--- src/rtl/seg7_scan_if.sv ---
// rtl/seg7_scan_if.sv - value/load/dot inputs and scanned display outputs of the seven-segment driver

interface seg7_scan_if #(
  parameter int NUM_DIGITS = 4
);
  logic [4*NUM_DIGITS-1:0] i_value;
  logic                    i_load;
  logic [NUM_DIGITS-1:0]   i_dot;
  logic [0:6]              o_segment_enable;
  logic [0:NUM_DIGITS-1]   o_display_enable;
  logic                    o_dot_enable;
  logic                    o_frame_start;

  modport master (
    output i_value, i_load, i_dot,
    input  o_segment_enable, o_display_enable, o_dot_enable, o_frame_start
  );

  modport slave (
    input  i_value, i_load, i_dot,
    output o_segment_enable, o_display_enable, o_dot_enable, o_frame_start
  );
endinterface

--- src/rtl/seg7_scan_driver.sv ---
// rtl/seg7_scan_driver.sv - multiplexed hex seven-segment scanner with double-buffered value
// Optional leading-zero blanking: define SEG7_LEADING_ZERO_BLANK_EN.

module seg7_scan_driver #(
  parameter int NUM_DIGITS   = 4,
  parameter int REFRESH_DIV  = 50000,
  parameter int BLANK_CYCLES = 500
) (
  input  logic         clk,
  input  logic         i_reset,
  seg7_scan_if.slave   bus
);

  localparam int PRE_W = (REFRESH_DIV > 1) ? $clog2(REFRESH_DIV) : 1;
  localparam int IDX_W = (NUM_DIGITS > 1) ? $clog2(NUM_DIGITS) : 1;
  localparam int VAL_W = 4 * NUM_DIGITS;

  localparam logic [PRE_W-1:0] PRE_LAST  = PRE_W'(REFRESH_DIV - 1);
  localparam logic [IDX_W-1:0] IDX_LAST  = IDX_W'(NUM_DIGITS - 1);
  localparam logic [PRE_W-1:0] BLANK_END = PRE_W'(BLANK_CYCLES);

  function automatic logic [0:6] glyph(input logic [3:0] nib);
    logic [0:6] g;
    case (nib)
      4'h0: g = 7'b0000001;
      4'h1: g = 7'b1001111;
      4'h2: g = 7'b0010010;
      4'h3: g = 7'b0000110;
      4'h4: g = 7'b1001100;
      4'h5: g = 7'b0100100;
      4'h6: g = 7'b0100000;
      4'h7: g = 7'b0001111;
      4'h8: g = 7'b0000000;
      4'h9: g = 7'b0000100;
      4'hA: g = 7'b0001000;
      4'hB: g = 7'b1100000;
      4'hC: g = 7'b0110001;
      4'hD: g = 7'b1000010;
      4'hE: g = 7'b0110000;
      default: g = 7'b0111000;
    endcase
    return g;
  endfunction

  logic [PRE_W-1:0]      prescaler_q, prescaler_d;
  logic [IDX_W-1:0]      idx_q, idx_d;
  logic [VAL_W-1:0]      pending_q, pending_d;
  logic                  pending_valid_q, pending_valid_d;
  logic [VAL_W-1:0]      disp_q, disp_d;
  logic [0:6]            seg_q, seg_d;
  logic [0:NUM_DIGITS-1] de_q, de_d;
  logic                  dot_q, dot_d;
  logic                  fs_q, fs_d;

  logic       tick;
  logic       boundary;
  logic [3:0] nibble;
  logic       dot_req;
  logic       slot_blank;
  logic       lz_blank;
  logic       zero_run;

  always_comb begin
    tick     = (prescaler_q == PRE_LAST);
    boundary = tick && (idx_q == IDX_LAST);

    prescaler_d = tick ? '0 : prescaler_q + 1'b1;
    idx_d       = idx_q;
    if (tick) begin
      idx_d = (idx_q == IDX_LAST) ? '0 : idx_q + 1'b1;
    end

    // Transfer reads the old pending word, so a load landing on the boundary stays pending
    pending_d       = pending_q;
    pending_valid_d = pending_valid_q;
    disp_d          = disp_q;
    if (boundary && pending_valid_q) begin
      disp_d          = pending_q;
      pending_valid_d = 1'b0;
    end
    if (bus.i_load) begin
      pending_d       = bus.i_value;
      pending_valid_d = 1'b1;
    end

    nibble  = 4'h0;
    dot_req = 1'b0;
    de_d    = '1;
    for (int k = 0; k < NUM_DIGITS; k++) begin
      if (idx_q == IDX_W'(k)) begin
        nibble  = disp_q[4*k +: 4];
        dot_req = bus.i_dot[k];
        de_d[k] = 1'b0;
      end
    end

    slot_blank = (BLANK_CYCLES > 0) && (prescaler_q < BLANK_END);

    lz_blank = 1'b0;
    zero_run = 1'b1;
`ifdef SEG7_LEADING_ZERO_BLANK_EN
    // Walk down from the top digit; a slot blanks while everything at or above it is zero
    for (int k = NUM_DIGITS - 1; k > 0; k--) begin
      zero_run = zero_run && (disp_q[4*k +: 4] == 4'h0);
      if ((idx_q == IDX_W'(k)) && zero_run) begin
        lz_blank = 1'b1;
      end
    end
`else
    zero_run = 1'b0;
`endif

    if (slot_blank || lz_blank || zero_run && 1'b0) begin
      seg_d = '1;
      de_d  = '1;
      dot_d = 1'b1;
    end else begin
      seg_d = glyph(nibble);
      dot_d = ~dot_req;
    end

    fs_d = boundary;
  end

  always_ff @(posedge clk) begin
    if (i_reset) begin
      prescaler_q     <= '0;
      idx_q           <= '0;
      pending_q       <= '0;
      pending_valid_q <= 1'b0;
      disp_q          <= '0;
      seg_q           <= '1;
      de_q            <= '1;
      dot_q           <= 1'b1;
      fs_q            <= 1'b0;
    end else begin
      prescaler_q     <= prescaler_d;
      idx_q           <= idx_d;
      pending_q       <= pending_d;
      pending_valid_q <= pending_valid_d;
      disp_q          <= disp_d;
      seg_q           <= seg_d;
      de_q            <= de_d;
      dot_q           <= dot_d;
      fs_q            <= fs_d;
    end
  end

  assign bus.o_segment_enable = seg_q;
  assign bus.o_display_enable = de_q;
  assign bus.o_dot_enable     = dot_q;
  assign bus.o_frame_start    = fs_q;

endmodule
--- src/flat_wrapper.sv ---
// flat-port wrapper written by rule: the top's interface ports become plain ports
module seg7_scan_driver_flat 
#(
  parameter int NUM_DIGITS   = 4,
  parameter int REFRESH_DIV  = 50000,
  parameter int BLANK_CYCLES = 500
)
  (clk, i_reset, bus_i_value, bus_i_load, bus_i_dot, bus_o_segment_enable, bus_o_display_enable, bus_o_dot_enable, bus_o_frame_start);
  seg7_scan_if #(.NUM_DIGITS(NUM_DIGITS)) bus_i ();
  input  logic clk;
  input  logic i_reset;
  input wire logic [$bits(bus_i.i_value)-1:0] bus_i_value;
  input wire logic [$bits(bus_i.i_load)-1:0] bus_i_load;
  input wire logic [$bits(bus_i.i_dot)-1:0] bus_i_dot;
  output wire logic [$bits(bus_i.o_segment_enable)-1:0] bus_o_segment_enable;
  output wire logic [$bits(bus_i.o_display_enable)-1:0] bus_o_display_enable;
  output wire logic [$bits(bus_i.o_dot_enable)-1:0] bus_o_dot_enable;
  output wire logic [$bits(bus_i.o_frame_start)-1:0] bus_o_frame_start;
  assign bus_i.i_value = bus_i_value;
  assign bus_i.i_load = bus_i_load;
  assign bus_i.i_dot = bus_i_dot;
  assign bus_o_segment_enable = bus_i.o_segment_enable;
  assign bus_o_display_enable = bus_i.o_display_enable;
  assign bus_o_dot_enable = bus_i.o_dot_enable;
  assign bus_o_frame_start = bus_i.o_frame_start;
  seg7_scan_driver #(.NUM_DIGITS(NUM_DIGITS), .REFRESH_DIV(REFRESH_DIV), .BLANK_CYCLES(BLANK_CYCLES)) u_core (.clk(clk), .i_reset(i_reset), .bus(bus_i));
endmodule
--- config.mk ---
export PLATFORM = ihp-sg13g2
export DESIGN_NAME = seg7_scan_driver_flat
export DESIGN_NICKNAME = d
export VERILOG_FILES = /design/src/rtl/seg7_scan_if.sv /design/src/rtl/seg7_scan_driver.sv /design/src/flat_wrapper.sv
export SDC_FILE = /design/constraint.sdc
export NUM_CORES = 1
export LEC_CHECK = 0
export BUFFER_PORTS_ARGS = -buffer_cell sg13g2_buf_2
export CORE_AREA = 20 20 149 152
export CTS_CLUSTER_DIAMETER = 150
export DETAILED_ROUTE_END_ITERATION = 8
export DIE_AREA = 0 0 169 172
export PLACE_DENSITY_LB_ADDON = 0.12
export SYNTH_ARGS = -nofsm -noshare
export SYNTH_HDL_FRONTEND = slang
export SYNTH_SLANG_ARGS = --single-unit
export TNS_END_PERCENT = 50
--- constraint.sdc ---
create_clock -name clk -period 1.95 [get_ports clk]
set_input_delay 0.39 -clock clk [delete_from_list [all_inputs] [get_ports clk]]
set_output_delay 0.39 -clock clk [all_outputs]
set_load 0.01 [all_outputs]
==> flow_summary.yaml <==
worst_setup_path:
  critPathMaxFanout: 8
  critPathKind: "flip-flop to flip-flop"
  critPathRequiredTime_ns: 2.16
  arrival_ns: 1.74
  cp-end-kind: "flip-flop"
  crit_path_start_kind: "flip-flop"
routing:
  dr.pass1.iters: 4
  final_antenna_net_count: 0
  wirelength_um: 9120
  drc: 0
  viasPerCell: 5.39
  wl_per_cell_um: 20.9
  dr_total_vias: 2351
  drtIter0Drc: 87
power:
  p_switching_w: 0.000411
  switching_share_pct: 14.5
  power.leakage_nw: 625
  p_seq_share_pct: 62.7
  combPwrFrac_pct: 3.0
  internal_power_w: 0.00242
  clkPwrFrac_pct: 34.3
  p_per_area_nw_per_um2: 408
  worst_ir_drop_vdd_uv: 3040
synthesis:
  ys_ff_latch: 64
  synth_xor_xnor_area_share_pct: 2.78
  avgSynthCellArea_um2: 18.3
  netlist_top_cells_area: "dfrbpq_1, nor2b_1, mux2_1, nand2_1, a21oi_1"
  synthCells: 314
  synth_top_area_share_pct: 54.7
  yosys.area.top_type: "dfrbpq_1"
  ys.flop_type: "dfrbpq_1"
  ys_seq_area_share_pct: 54.7
  yosys_warnings: 1
  syn-cell-area_um2: 5730
  synth_mux_area_share_pct: 8.70
  synth.most_common_cell: "dfrbpq_1"
  synth_comb_area_leader: "simple AND/OR/NAND/NOR gates"
  ys_top_cells_by_count: "dfrbpq_1, nor2b_1, nand2_1, a21oi_1, nand2b_1"
  synth-compound-area-share_pct: 6.39
  yosys.area_share.simple_pct: 23.9
  synth_cell_types: 29
sta:
  hold_violations: 0
  max_freq_mhz: 658
  finalSetupViolations: 0
  fin_skew_ns: 0.00318
  setup_slack_ns: 0.429
  worst_pin_slew_ns: 0.363
  hold_ws_ns: 0.231
  final.setup.tns_ns: 0
  drv_fanout: 1
  fin_crit_sh_pct: 78.0
  rsz0062_at_grt: "no"
  slew_viol_final: 0
  fin_crit_ns: 1.52
  slew_headroom_pct: 85.5
cts:
  h-tree-depth: 4
  clock_latency_ns: 0.33
  cts_resized: 0
  cts_buffers: 17
  clockRootBuffer: "buf_4"
  postCtsSetupRepairBufs: 0
  cts_max_path_buffers: 2
  ctsHoldBuffers: 0
  clk_pin_slew_ns: 0.03
  cts_num_sinks: 64
  cts_tree: "built"
placed_design:
  place_ws_ns: 0.430
  globalplace.congestion: 0.498
  detailed_place_hpwl_um: 7020
  portBuffers: 35
  dp_cells: 419
global_route:
  grt_max_degree: 17
  first_global_vias: 2530
  grt_util_all_layers_pct: 4.67
  antenna_found_initial: 0
  grt_pass1_wl_um: 15000
  grt_overflow_total: 0
floorplanning:
  rows: 34
  io_pins: 36
  core_area_um2: 16500
  die_x_um: 169
  n_tap_cell: 0
  die_y_um: 172
  die-area_um2: 29100
  start_util_pct: 34.7
flow_run:
  maxCapViolCount: 0
status:
  status: "finished with violations"
  violations: "max-fanout violations"
layout:
  area_growth_pct: 20.9
  instances_no_fill: 436
  num-nets-final: 461
  antennaDiodeCount: 0
  drive_gt1_share_pct: 12.2
worst_hold_path:
  hold_class: "input pin to flip-flop"
critical path, stage by stage, from the launching register on:
cell and delay (ns):
dfrbpq_1 0.24, nand4_1 0.22, or4_1 0.30, nor4_2 0.18, buf_1 0.26, mux2_1 0.21
registers in the layout (all words and copies together) (netlist names):
register / cells
u_core.disp_q: 16
u_core.pending_q: 16
u_core.prescaler_q: 16
u_core.bus.o_segment_enable: 7
u_core.bus.o_display_enable: 4
u_core.idx_q: 2
u_core.bus.o_dot_enable: 1
u_core.bus.o_frame_start: 1
u_core.pending_valid_q: 1
layout make-up:
class                   instances  area [µm²]
multi-input cells             222        2400
fillers                      1044        9600
repair buffers                 59         492
flip-flops and latches         64        3140
tie cells                      64         464
inverters                      10        54.4
clock buffers                  17         392
worst paths after layout:
path / startpoint / endpoint / slack (ns) / depth (start not counted)
hold / removal: bus_i_value[0] / u_core.pending_q[0]$_SDFFE_PP0P_ / 0.23 / 3
setup / recovery: u_core.prescaler_q[0]$_SDFF_PP0_ / u_core.disp_q[8]$_SDFFE_PP0P_ / 0.43 / 5
hold reg to reg: u_core.pending_q[5]$_SDFFE_PP0P_ / u_core.pending_q[5]$_SDFFE_PP0P_ / 0.30 / 2
setup reg to reg: u_core.prescaler_q[0]$_SDFF_PP0_ / u_core.disp_q[8]$_SDFFE_PP0P_ / 0.43 / 5
through the flow:
step                      area, µm²  total power [W]  utilization [%]
after global routing           6930          0.00294             41.9
after floorplan                6190          0.00185                -
after global placement         6540          0.00187             39.6
after detailed placement       6540          0.00188             39.6
after CTS                      6930          0.00286             41.9
final                          6930          0.00283             41.9
power groups by stage:
stage / combinational, W / sequential (W) / clock [W]
global placement: 0.0000829 / 0.00179 / 0
detailed placement: 0.0000843 / 0.00179 / 0
CTS: 0.0000846 / 0.00178 / 0.00100
finish: 0.0000844 / 0.00178 / 0.000971
floorplan: 0.0000562 / 0.00179 / 0
global route: 0.0000969 / 0.00178 / 0.00106
kinds of logic after synthesis:
family | after synthesis
DFF | 64
and+or+nand+nor | 150
buffers and inverters | 27
AOI/OAI and AO/OA | 39
muxes | 22
xor gates and xnor gates | 11
other | 1
per-layer routing:
| layer | share of wire [%] | wire length, µm | global-route usage (%) |
|---|---|---|---|
| Metal5 | 0 | 0 | 0 |
| Metal2 | 51 | 4640 | 10.9 |
| Metal3 | 49 | 4440 | 8.07 |
| Metal4 | 0.46 | 42 | 0 |
cells in the final DEF (no fill, tap or decap), drive strengths merged, types with 4 or more instances in the layout:
cell type,instances
or4,4
tiehi,64
and2,4
nor4,5
o21ai,12
or3,5
nand4,8
nand2b,19
a21oi,24
nor2b,36
nand3,13
mux4,5
xor2,5
nand2,30
xnor2,6
nor2,16
inv,10
dfrbpq,64
mux2,17
buf,76
Note: power is estimated with default switching activity, not from simulation.
